## config.mk

```make
export PLATFORM = ihp-sg13g2
export DESIGN_NAME = uart_tx_stream
export DESIGN_NICKNAME = d
export VERILOG_FILES = /design/src/rtl/uart_pkg.sv /design/src/rtl/sync_fifo.sv /design/src/rtl/uart_tx_stream.sv
export SDC_FILE = /design/constraint.sdc
export NUM_CORES = 1
export LEC_CHECK = 0
export CAP_MARGIN = 5
export CORE_MARGIN = 20
export CORE_UTILIZATION = 45
export DETAILED_ROUTE_END_ITERATION = 6
export DONT_BUFFER_PORTS = 1
export PLACE_DENSITY = 0.7
export SYNTH_ARGS = -nofsm -noshare
export SYNTH_HDL_FRONTEND = slang
export SYNTH_SLANG_ARGS = --single-unit
```

## constraint.sdc

```tcl
create_clock -name clk -period 1.7 [get_ports clk]
set_input_delay 0.34 -clock clk [delete_from_list [all_inputs] [get_ports clk]]
set_output_delay 0.34 -clock clk [all_outputs]
set_load 0.01 [all_outputs]
```

## src/rtl/uart_pkg.sv

```systemverilog
// uart_pkg: definitions shared by the UART transmit and receive blocks.
//   CLK_HZ_DEFAULT, BIT_RATE_DEFAULT : default clock and line rates
//   cycles_per_bit()                 : clock cycles per line bit (truncated)
//   tx_state_e                       : transmitter FSM state encoding
package uart_pkg;

    localparam int CLK_HZ_DEFAULT   = 100_000_000;
    localparam int BIT_RATE_DEFAULT = 115_200;

    typedef enum logic [1:0] {
        TX_IDLE  = 2'd0,
        TX_START = 2'd1,
        TX_DATA  = 2'd2,
        TX_STOP  = 2'd3
    } tx_state_e;

    function automatic int cycles_per_bit(input int clk_hz, input int bit_rate);
        return clk_hz / bit_rate;
    endfunction

endpackage

```

## src/rtl/sync_fifo.sv

```systemverilog
// sync_fifo: single-clock FIFO with a registered occupancy count.
//   clk, rst          : clock, synchronous active-high reset (flushes contents)
//   wr_en, wr_data    : push request; ignored while full
//   rd_en, rd_data    : pop request; rd_data shows the head entry (fall-through)
//   full, empty       : occupancy flags derived from level
//   level             : entries currently stored
module sync_fifo #(
    parameter int WIDTH = 8,
    parameter int DEPTH = 16
) (
    input  logic                     clk,
    input  logic                     rst,
    input  logic                     wr_en,
    input  logic [WIDTH-1:0]         wr_data,
    input  logic                     rd_en,
    output logic [WIDTH-1:0]         rd_data,
    output logic                     full,
    output logic                     empty,
    output logic [$clog2(DEPTH):0]   level
);

    localparam int AW = $clog2(DEPTH);

    if (DEPTH < 2 || (DEPTH & (DEPTH - 1)) != 0) begin : g_bad_depth
        $error("sync_fifo: DEPTH must be a power of two and >= 2");
    end

    logic [WIDTH-1:0] mem_q [DEPTH];
    logic [AW-1:0]    wr_ptr_q, wr_ptr_d;
    logic [AW-1:0]    rd_ptr_q, rd_ptr_d;
    logic [AW:0]      level_q, level_d;
    logic             push, pop;

    assign full    = (level_q == (AW+1)'(DEPTH));
    assign empty   = (level_q == '0);
    assign level   = level_q;
    assign rd_data = mem_q[rd_ptr_q];

    // A full FIFO refuses the write even if a read frees a slot this cycle.
    assign push = wr_en && !full;
    assign pop  = rd_en && !empty;

    always_comb begin
        wr_ptr_d = wr_ptr_q;
        rd_ptr_d = rd_ptr_q;
        level_d  = level_q;
        if (push) begin
            wr_ptr_d = wr_ptr_q + AW'(1);
        end
        if (pop) begin
            rd_ptr_d = rd_ptr_q + AW'(1);
        end
        if (push && !pop) begin
            level_d = level_q + (AW+1)'(1);
        end else if (pop && !push) begin
            level_d = level_q - (AW+1)'(1);
        end
    end

    always_ff @(posedge clk) begin
        if (rst) begin
            wr_ptr_q <= '0;
            rd_ptr_q <= '0;
            level_q  <= '0;
        end else begin
            wr_ptr_q <= wr_ptr_d;
            rd_ptr_q <= rd_ptr_d;
            level_q  <= level_d;
        end
    end

    // Storage needs no reset; the pointers define what is valid.
    always_ff @(posedge clk) begin
        if (push) begin
            mem_q[wr_ptr_q] <= wr_data;
        end
    end

endmodule

```

## src/rtl/uart_tx_stream.sv

```systemverilog
// uart_tx_stream: buffered UART transmitter (start, LSB-first data, stop bits).
//   clk, rst    : clock, synchronous active-high reset
//   s_data      : byte to transmit, accepted when s_valid && s_ready
//   s_valid     : s_data valid
//   s_ready     : FIFO has room
//   uart_txd    : serial line, idle high, registered
//   tx_busy     : frame in progress or bytes queued, registered
//   fifo_level  : entries currently queued
module uart_tx_stream
    import uart_pkg::*;
#(
    parameter int CLK_HZ       = CLK_HZ_DEFAULT,
    parameter int BIT_RATE     = BIT_RATE_DEFAULT,
    parameter int PAYLOAD_BITS = 8,
    parameter int STOP_BITS    = 1,
    parameter int FIFO_DEPTH   = 16
) (
    input  logic                          clk,
    input  logic                          rst,
    input  logic [PAYLOAD_BITS-1:0]       s_data,
    input  logic                          s_valid,
    output logic                          s_ready,
    output logic                          uart_txd,
    output logic                          tx_busy,
    output logic [$clog2(FIFO_DEPTH):0]   fifo_level
);

    localparam int CPB = cycles_per_bit(CLK_HZ, BIT_RATE);
    localparam int TW  = (CPB > 2) ? $clog2(CPB) : 1;
    localparam int BW  = $clog2(PAYLOAD_BITS + 1);

    localparam logic [TW-1:0] TIMER_LAST = TW'(CPB - 1);
    localparam logic [BW-1:0] DATA_LAST  = BW'(PAYLOAD_BITS - 1);
    localparam logic [BW-1:0] STOP_LAST  = BW'(STOP_BITS - 1);

    if (CPB < 2) begin : g_bad_rate
        $error("uart_tx_stream: CLK_HZ/BIT_RATE must be at least 2");
    end
    if (STOP_BITS != 1 && STOP_BITS != 2) begin : g_bad_stop
        $error("uart_tx_stream: STOP_BITS must be 1 or 2");
    end

    tx_state_e                 state_q, state_d;
    logic [TW-1:0]             timer_q, timer_d;
    logic [BW-1:0]             bit_cnt_q, bit_cnt_d;
    logic [PAYLOAD_BITS-1:0]   shreg_q, shreg_d;
    logic                      txd_q, txd_d;
    logic                      busy_q, busy_d;

    logic                      fifo_pop;
    logic [PAYLOAD_BITS-1:0]   fifo_head;
    logic                      fifo_full, fifo_empty;
    logic                      push_acc;
    logic                      bit_end;

    sync_fifo #(
        .WIDTH (PAYLOAD_BITS),
        .DEPTH (FIFO_DEPTH)
    ) u_fifo (
        .clk     (clk),
        .rst     (rst),
        .wr_en   (s_valid),
        .wr_data (s_data),
        .rd_en   (fifo_pop),
        .rd_data (fifo_head),
        .full    (fifo_full),
        .empty   (fifo_empty),
        .level   (fifo_level)
    );

    assign s_ready  = !fifo_full;
    assign push_acc = s_valid && !fifo_full;
    assign bit_end  = (timer_q == TIMER_LAST);
    assign uart_txd = txd_q;
    assign tx_busy  = busy_q;

    always_comb begin
        state_d   = state_q;
        timer_d   = timer_q;
        bit_cnt_d = bit_cnt_q;
        shreg_d   = shreg_q;
        fifo_pop  = 1'b0;

        if (state_q != TX_IDLE) begin
            timer_d = bit_end ? '0 : timer_q + TW'(1);
        end

        case (state_q)
            TX_IDLE: begin
                if (!fifo_empty) begin
                    fifo_pop = 1'b1;
                    shreg_d  = fifo_head;
                    state_d  = TX_START;
                    timer_d  = '0;
                end
            end
            TX_START: begin
                if (bit_end) begin
                    state_d   = TX_DATA;
                    bit_cnt_d = '0;
                end
            end
            TX_DATA: begin
                if (bit_end) begin
                    shreg_d = shreg_q >> 1;
                    if (bit_cnt_q == DATA_LAST) begin
                        state_d   = TX_STOP;
                        bit_cnt_d = '0;
                    end else begin
                        bit_cnt_d = bit_cnt_q + BW'(1);
                    end
                end
            end
            TX_STOP: begin
                if (bit_end) begin
                    if (bit_cnt_q == STOP_LAST) begin
                        // Chain straight into the next frame when data is waiting.
                        if (!fifo_empty) begin
                            fifo_pop = 1'b1;
                            shreg_d  = fifo_head;
                            state_d  = TX_START;
                        end else begin
                            state_d  = TX_IDLE;
                        end
                    end else begin
                        bit_cnt_d = bit_cnt_q + BW'(1);
                    end
                end
            end
            default: state_d = TX_IDLE;
        endcase

        // Line level follows the current state, so it trails the FSM by one edge.
        case (state_q)
            TX_START: txd_d = 1'b0;
            TX_DATA:  txd_d = shreg_q[0];
            default:  txd_d = 1'b1;
        endcase

        // Any pop moves the FSM to START, so the FIFO only needs checking
        // for the no-pop case: occupied now, or receiving a byte this edge.
        busy_d = (state_d != TX_IDLE) || !fifo_empty || push_acc;
    end

    always_ff @(posedge clk) begin
        if (rst) begin
            state_q   <= TX_IDLE;
            timer_q   <= '0;
            bit_cnt_q <= '0;
            shreg_q   <= '0;
            txd_q     <= 1'b1;
            busy_q    <= 1'b0;
        end else begin
            state_q   <= state_d;
            timer_q   <= timer_d;
            bit_cnt_q <= bit_cnt_d;
            shreg_q   <= shreg_d;
            txd_q     <= txd_d;
            busy_q    <= busy_d;
        end
    end

endmodule

```

# Word level (Yosys, flattened, before mapping)
# Memory sizes are Yosys's and may differ from the RTL's. A register that Yosys moved wholly into a read port is not among the register bits.
# Index checks and enable logic that the tools add are counted.
# totals
n_memories	1
out_inout_bits	8
word_cells	81
ramBits	128
register_bits	39
# memory_table
name	depth	width	rd	rd_ports_with_merged_regs	wr	line	source
u_fifo.mem_q	16	8	1	1	1	sync_fifo.sv:28	logic [WIDTH-1:0] mem_q [DEPTH];
# op_classes
add_sub_neg	6
n_eq_ne	11
n_mux	34
reduce_logical	20
# op_table
operator	count
$mux 10	4
$mux 8	4
$mux 4	7
$pmux 8 s3	1
$add 4x1->4 const B	3
$mux 2	6
$pmux 4 s3	1
$add 10x1->10 const B	1
$eq 10x10->1 const B	1
$mux 5	2
$ne 2x2->1 const B	5
$pmux 2 s4	1
$mux 1	6
$reduce_bool 2->1	3
$reduce_bool 3->1	2
$add 5x1->5 const B	1
$eq 5x5->1 const B	1
$logic_not 5->1	1
$reduce_and 5->1	1
$sub 5x1->5 const B	1
$eq 2x2->1 const B	2
$eq 4x3->1 const B	1
$logic_and 1x1->1	4
$logic_not 1->1	4
other kinds (6)	8

# Longest topological paths before layout
# Gate-level depths: netlist of the first run.
# logic_depth
depth_word	9
ltp_mapped	9

# Modules after synthesis
# From an unflattened synthesis of the first run, not the netlist that was laid out.
# hier_totals
cells_unflattened	665
area_unflattened_um2	15492.5
# by_module_without_submodules
mod	cells_each	seq_area_each_um2	area_per_inst_um2	instances
sync_fifo	488	7103.4	12760.1	1
uart_tx_stream	177	1273.7	2732.4	1

# Worst setup path before layout of the first run
# OpenSTA, ideal clock, no wires.
# synth_path
path_kind	register to register
start	register u_fifo.level_q[0] (netlist: u_fifo.level[0])
end	register shreg_q[1]
required_ns	1.562
period_less_slack_ns	1.318
t_arrival_ns	1.180
stages_incl_launch_ff	10
setup_slack_ns	0.382
cell_sequence	dfrbpq_1 buf_8 nor4_2 nand2b_2 and2_1 a221oi_1 buf_4 buf_16 nor2_1 a221oi_1
# synth_between
elab_chain_len	5
# synth_lines
item	line	source
start, declared	sync_fifo.sv:31	logic [AW:0] level_q, level_d;
start signal, assigned	sync_fifo.sv:68	level_q <= level_d;
$logic_not 5->1 *	sync_fifo.sv:35	assign empty = (level_q == '0);
$mux 8 *	n/a	
$mux 8 (2 in a row)	n/a	
$pmux 8 s3 *	n/a	
end signal, assigned	uart_tx_stream.sv:157	shreg_q <= shreg_d;
end, declared	uart_tx_stream.sv:46	logic [PAYLOAD_BITS-1:0] shreg_q, shreg_d;
# Mark *: on every way between the ends. The rest lies on a longest branch, timed or not. The select of a mux whose other input is x is not followed.
# A chain may end at the register's enable or synchronous reset.

==> results of run 1 <==
==> routing by layer <==
| metal | part of all wire (%) | GRT usage, % |
|---|---|---|
| Metal5 | 0 | 0 |
| Metal2 | 54 | 16.0 |
| Metal3 | 45 | 10.7 |
| Metal4 | 1.6 | 0.0606 |
==> through the flow <==
stage / cells / hold slack [ns]
2_1_floorplan: 868 / 0.265
3_3_place_gp: 842 / 0.285
3_5_place_dp: 842 / 0.287
4_1_cts: 902 / 0.0136
5_1_grt: 903 / 0.000111
6_report: 903 / 0.0284
==> where the power goes <==
group          total (W)  switching [W]  internal [W]
registers        0.00628       0.000194       0.00608
clock network    0.00412        0.00131       0.00281
logic            0.00158       0.000773      0.000810
==> state kept, by name, summed over array words and instances, names as in the netlist, named ones only <==
register         cells
u_fifo.wr_ptr_q      4
u_fifo.mem_q       128
u_fifo.rd_ptr_q      4
bit_cnt_q            4
timer_q             10
shreg_q              8
u_fifo.level         5
tx_busy              1
uart_txd             1
state_q              2
==> kinds of logic (layout without fill, tap and decap cells) <==
| kind of cell | count (synthesis) | in the layout |
|---|---|---|
| and+or+nand+nor | 178 | 178 |
| xor gates and xnor gates | 6 | 6 |
| other | 1 | 171 |
| muxes | 165 | 165 |
| AOI/OAI and AO/OA | 94 | 94 |
| buffers and inverters | 83 | 118 |
| DFF | 171 | 171 |
==> cell usage after synthesis (all sizes together), types with 4 or more instances <==
master / number / share of area (%)
a21o: 6 / 0.50
nand4: 7 / 0.50
mux2: 141 / 17
or2: 17 / 1.1
nor2: 39 / 1.9
nand2: 24 / 1.1
a22oi: 9 / 0.64
nor3: 11 / 0.70
nor2b: 18 / 1.1
dfrbpq: 171 / 55
nand3b: 6 / 0.50
xnor2: 5 / 0.47
nand3: 14 / 0.83
mux4: 24 / 6.0
nor4: 4 / 0.43
buf: 68 / 4.6
o21ai: 34 / 2.0
a221oi: 14 / 1.3
inv: 15 / 0.53
a21oi: 31 / 1.9
and2: 10 / 0.59
or3: 4 / 0.34
nand2b: 20 / 1.2
==> timing repair <==
item	CTS	global route
setup buffers	0	0
endpoints found under the hold margin	0	2
hold buffers	0	1
==> final cells by class <==
class	count	area [um2]
Clock inverter	11	59.9
Multi-Input combinational cell	443	6170
Timing Repair Buffer	43	405
Sequential cell	171	8380
Tie cell	171	1240
Fill cell	1748	15600
Inverter	15	81.6
Clock buffer	49	1500
==> path summary, 6_finish.rpt <==
| path | startpoint | endpoint | slack (ns) | cells past startpoint |
|---|---|---|---|---|
| worst max-delay path | flip-flop | shreg_q[4] | 0.15 | 6 |
| worst min-delay path | rst | tx_busy | 0.03 | 1 |
| worst max register to register | flip-flop | shreg_q[4] | 0.15 | 6 |
| worst min register to register | shreg_q[4] | shreg_q[4] | 0.29 | 2 |
==> critical path, delay by kind of cell, from the launching register on <==
kind,cells,cell delay [ns]
buffers and inverters,1,0.28
DFF,1,0.39
muxes,1,0.29
and+or+nand+nor,2,0.12
AOI/OAI and AO/OA,2,0.35
==> results.md, run 1 <==
- Status: finished with violations
- Failing checks: max-fanout violations
- Final WL: between 20 and 25 mm
- Synthesized area: between 0.015 and 0.02 mm2
- Setup Total Neg Slack: 0 ns
- Static Leak: around 1100 nW
- Final Cycle Share: around nine tenths
- Clock skew: 0.00729 ns
- DR DRC count: 0
- Largest net degree at the start of global routing: 41
- Post-CTS Resized: 0
- PwrDens: approximately 670 mW/mm2
- Total chip power: around 0.012 W
- Crit Path Max Fanout: 8
- Vias in the first global route: roughly 5600
- Fin. max-slew vios: 0
- Die Height: around 220 um
- Setup crit end kind: flip-flop
- Worst hold-check path type: input pin to flip-flop
- CP max stage delay: 0.39 ns
- Clk Latency, worst-skew pair: 0.37 ns
- Max-fanout violation count: 1
- Placed Area: approximately 0.016 mm2
- Worst-Margin Slew: 0.444 ns
- Average size of a mapped cell: approximately 22 um2
- Antenna-violating nets left: 0
- Antenna cells: 0
- Initial Util: between 40 and 50%
- Clock buffer depth: 3
- Core Util, Final: ~53%
- Required time of the critical path: 1.94 ns
- Main combinational cell family by area after synthesis: multiplexers
- Clock tree sinks: 171
- Prevailing post-synth register cell: dfrbpq_1
- I/O Buffers: 0
- Max Clock Freq: about 640 MHz
- Core area: ~0.033 mm2
- Slowest cell on the critical path: dfrbpq_1
- Die X: around 220 um
- Critical path launch point type: flip-flop
- Area Growth Syn to Fin: 16.3%
- CP Data Arrival Time: 1.79 ns
- Die area: 0.0504 mm2
- Row count: 48
- Fraction of synthesized area in multiplexers: roughly 23%
- CTS HTree Levels: 5
- Io pins: 19
- Yosys warns: 1
- Fraction of layout cells with a size suffix above 1: between 8 and 9%
- Worst-path clk slew: 0.03 ns
- TritonCTS Buffers: 49
- Cell variety after synth: 39
- Crit Path Class: flip-flop to flip-flop
- Final Hold Viols: 0
- Final HPWL DP: between 15 and 20 mm
- Max cap viols: 0
- Cells after synthesis: between 600 and 700
- Setup ws final: 0.147 ns
- Worst slack, placed: between 0.1 and 0.15 ns
- Most frequent cells in the layout: dfrbpq_1 (171), tiehi (171), mux2_1 (141)
- Min Tclk post-route: around 1.6 ns
- N_taps: 0
- Simple logic cell fraction of the synthesized area: 10.6%
- Worst path most repeated cell: nor2_1
- Total track usage: approximately 6.5%
- First-pass DRT Iterations: 4
- Final setup fails: 0
- Unrepaired setup endpoints after global routing: false
- Peak VDD IR: between 6 and 7 mV
- Wl on Metal2: roughly 13 mm
- Mean routed wirelength per cell: approximately 27 um
- XOR/XNOR Fraction of Synth Area: less than 1%
- Vias: approximately 5300
- Compound-gate portion of the synthesized area: 6.38%
- Initial DRC Count: about 230
- Finished Cell Area: 0.0178 mm2
- Root buffer cell: buf_8
- Headroom to the max-slew limit: 82.3%
- Final estimated routing congestion in global placement: approximately 0.46
- Post-synthesis sequential area ratio: a little over half
- DR WL Metal4: between 300 and 400 um
- WL Metal3: between 10 and 15 mm
- Initial antenna violation count: 0
- First-pass GRT wire length: between 30 and 40 mm
- CP Cell Sequence: buf_4, mux4_1, nor2_1, nor2_1, a221oi_1, o21ai_1
- Overflow after GRT: 0
- Flops & latches, synth: between 150 and 200
- CTS tree: built
- Final Net Count: between 900 and 1000
- Via-per-instance ratio: 5.86
Note: power is estimated with default switching activity, not from simulation.
==> inputs of run 2 (changes only) <==
Clock period 1.7 ns to 1.9 ns, I/O delays scaled along.
==> run 2 against run 1 <==
The flow still finishes with violations (max-fanout violations). Via count increased by 0.81%. Clock skew decreased by 0.0019 ns. Worst setup slack improved by 0.12 ns. Flip-flop and latch count unchanged. Critical path depth unchanged. Maximum frequency decreased by 5.1%. Total power decreased by 11%. Final cell count decreased by 0.11%. Critical endpoint is now u_fifo.mem_q[8][2].
==> results.md, run 2 (same netlist as run 1, synthesis figures left out) <==
- Vias in the first global route: 5749
- Die Height: ~220 um
- Mean routed wirelength per cell: 27.2 um
- Logic pwr share: between 10% and 20%
- Max-fanout violation count: 1
- Io pins: 19
- Worst path buffer plus inverter count: 0
- Required time of the critical path: approximately 2.2 ns
- Max cap viols: 0
- Clock buffer depth: 3
- Final setup fails: 0
- Total chip power: between 0.01 and 0.015 W
- Worst-path clk slew: roughly 0.03 ns
- Min Tclk post-route: between 1.5 and 2 ns
- CP max stage delay: 0.41 ns
- Post-CTS Resized: 0
- Row count: between 40 and 50
- Worst path most repeated cell: nand2_1
- First-pass DRT Iterations: 4
- Vias: roughly 5300
- Post-CTS Setup Repair Bufs: 0
- Initial antenna violation count: 0
- Setup crit end kind: flip-flop
- Final estimated routing congestion in global placement: around 0.46
- PwrDens: between 600 and 700 mW/mm2
- Overflow after GRT: 0
- Final WL: 24.6 mm
- Clock tree sinks: about 170
- Unrepaired setup endpoints after global routing: false
- Setup Total Neg Slack: 0 ns
- Peak VDD IR: between 7 and 8 mV
- Crit Path Max Fanout: 8
- Antenna cells: 0
- Clk Latency, worst-skew pair: ~0.38 ns
- DR DRC count: 0
- Tightest hold margin: between 0.06 and 0.07 ns
- Max Clock Freq: roughly 600 MHz
- Crit path max-delay family: simple AND/OR/NAND/NOR gates
- Clock power share: between 30% and 40%
- CTS HTree Levels: 5
- TritonCTS Buffers: just under 50
- Sw Share: a little under a fifth
- Final Hold Viols: 0
- Largest net degree at the start of global routing: 41
- Failing checks: max-fanout violations
- Total track usage: 6.65%
- Worst hold-check path type: input pin to flip-flop
- Headroom to the max-slew limit: around 83%
- R2R depth: 6
- Hold Buf Count CTS: 0
- CP Data Arrival Time: 1.89 ns
- Area Growth Syn to Fin: 16.0%
- Root buffer cell: buf_8
- Slowest cell on the critical path: nand2_1
- Largest registers: u_fifo.mem_q: 128 flops, timer_q: 10 flops, shreg_q: 8 flops
- Final HPWL DP: between 15 and 20 mm
- Reg power frac: ~53%
- N_taps: 0
- Die area: approximately 0.050 mm2
- Fin. max-slew vios: 0
- P_int: between 0.008 and 0.009 W
- Clock skew: around 0.0053 ns
- CTS tree: built
- Final Net Count: 904
- Core Util, Final: around 53%
- Worst hold path depth: 1
- Initial DRC Count: slightly below 200
- Via-per-instance ratio: about 5.9
- Final Cycle Share: 86.2%
- First-pass GRT wire length: 38.7 mm
- Status: finished with violations
- Static Leak: 1090 nW
- Most frequent cells in the layout: dfrbpq_1 (171), tiehi (171), mux2_1 (141)
- Crit path depth: 6
- Die X: 225 um
- Largest register by flop count: u_fifo.mem_q
- Net load switching power: a little over 0.002 W
- I/O Buffers: 0
- Fraction of layout cells with a size suffix above 1: under 10%
- Crit Path Class: flip-flop to flip-flop
- CP Cell Sequence: nor4_2, nand2_1, nand2_1, nor3_1, nand2_1, mux2_1
- Worst-Margin Slew: between 0.4 and 0.5 ns
- Largest register FFs: 128
- Critical path launch point type: flip-flop
- Initial Util: a little under half
- Antenna-violating nets left: 0
- Core area: approximately 0.033 mm2
-- run 2: changes by cell type in the layout (fill, tap and decap cells not counted), sizes merged --
cell,previous run,this run
dlygate4sd3,1,0
-- run 2: stage by stage --
step / cells / setup slack, ns / cell area (um2)
floorplan: 868 / 0.582 / 16600
detailed placement: 842 / 0.270 / 16200
CTS: 902 / 0.250 / 17800
global placement: 842 / 0.293 / 16200
global route: 902 / 0.120 / 17800
finish: 902 / 0.263 / 17800
-- run 2: metal layers --
metal	vias to the layer above	global-route usage, %	wire, um
Metal5	-	0	18
Metal4	3	0	315
Metal3	58	10.9	11300
Metal2	2412	16.2	13000
Metal1	2865	-	-
-- run 2: area by class of cell --
type / count / area (um2)
Inverter: 15 / 81.6
Sequential cell: 171 / 8380
Clock buffer: 49 / 1500
Multi-Input combinational cell: 443 / 6170
Timing Repair Buffer: 42 / 356
Clock inverter: 11 / 59.9
Tie cell: 171 / 1240
Fill cell: 1765 / 15700
-- run 2: power groups by stage --
| stage | clock (W) | sequential [W] | combinational (W) |
|---|---|---|---|
| 6_report | 0.00371 | 0.00565 | 0.00133 |
| 5_1_grt | 0.00390 | 0.00568 | 0.00147 |
| 4_1_cts | 0.00375 | 0.00565 | 0.00133 |
| 3_5_place_dp | 0 | 0.00569 | 0.00133 |
| 3_3_place_gp | 0 | 0.00568 | 0.00131 |
| 2_1_floorplan | 0 | 0.00560 | 0.00125 |
-- run 2: path summary, 6_finish.rpt --
kind | from | endpoint | slack, ns
worst max-delay path | u_fifo.level[2] | u_fifo.mem_q[8][2] | 0.26
worst max register to register | u_fifo.level[2] | u_fifo.mem_q[8][2] | 0.26
worst min register to register | shreg_q[6] | shreg_q[6] | 0.29
worst min-delay path | rst | timer_q[3] | 0.06
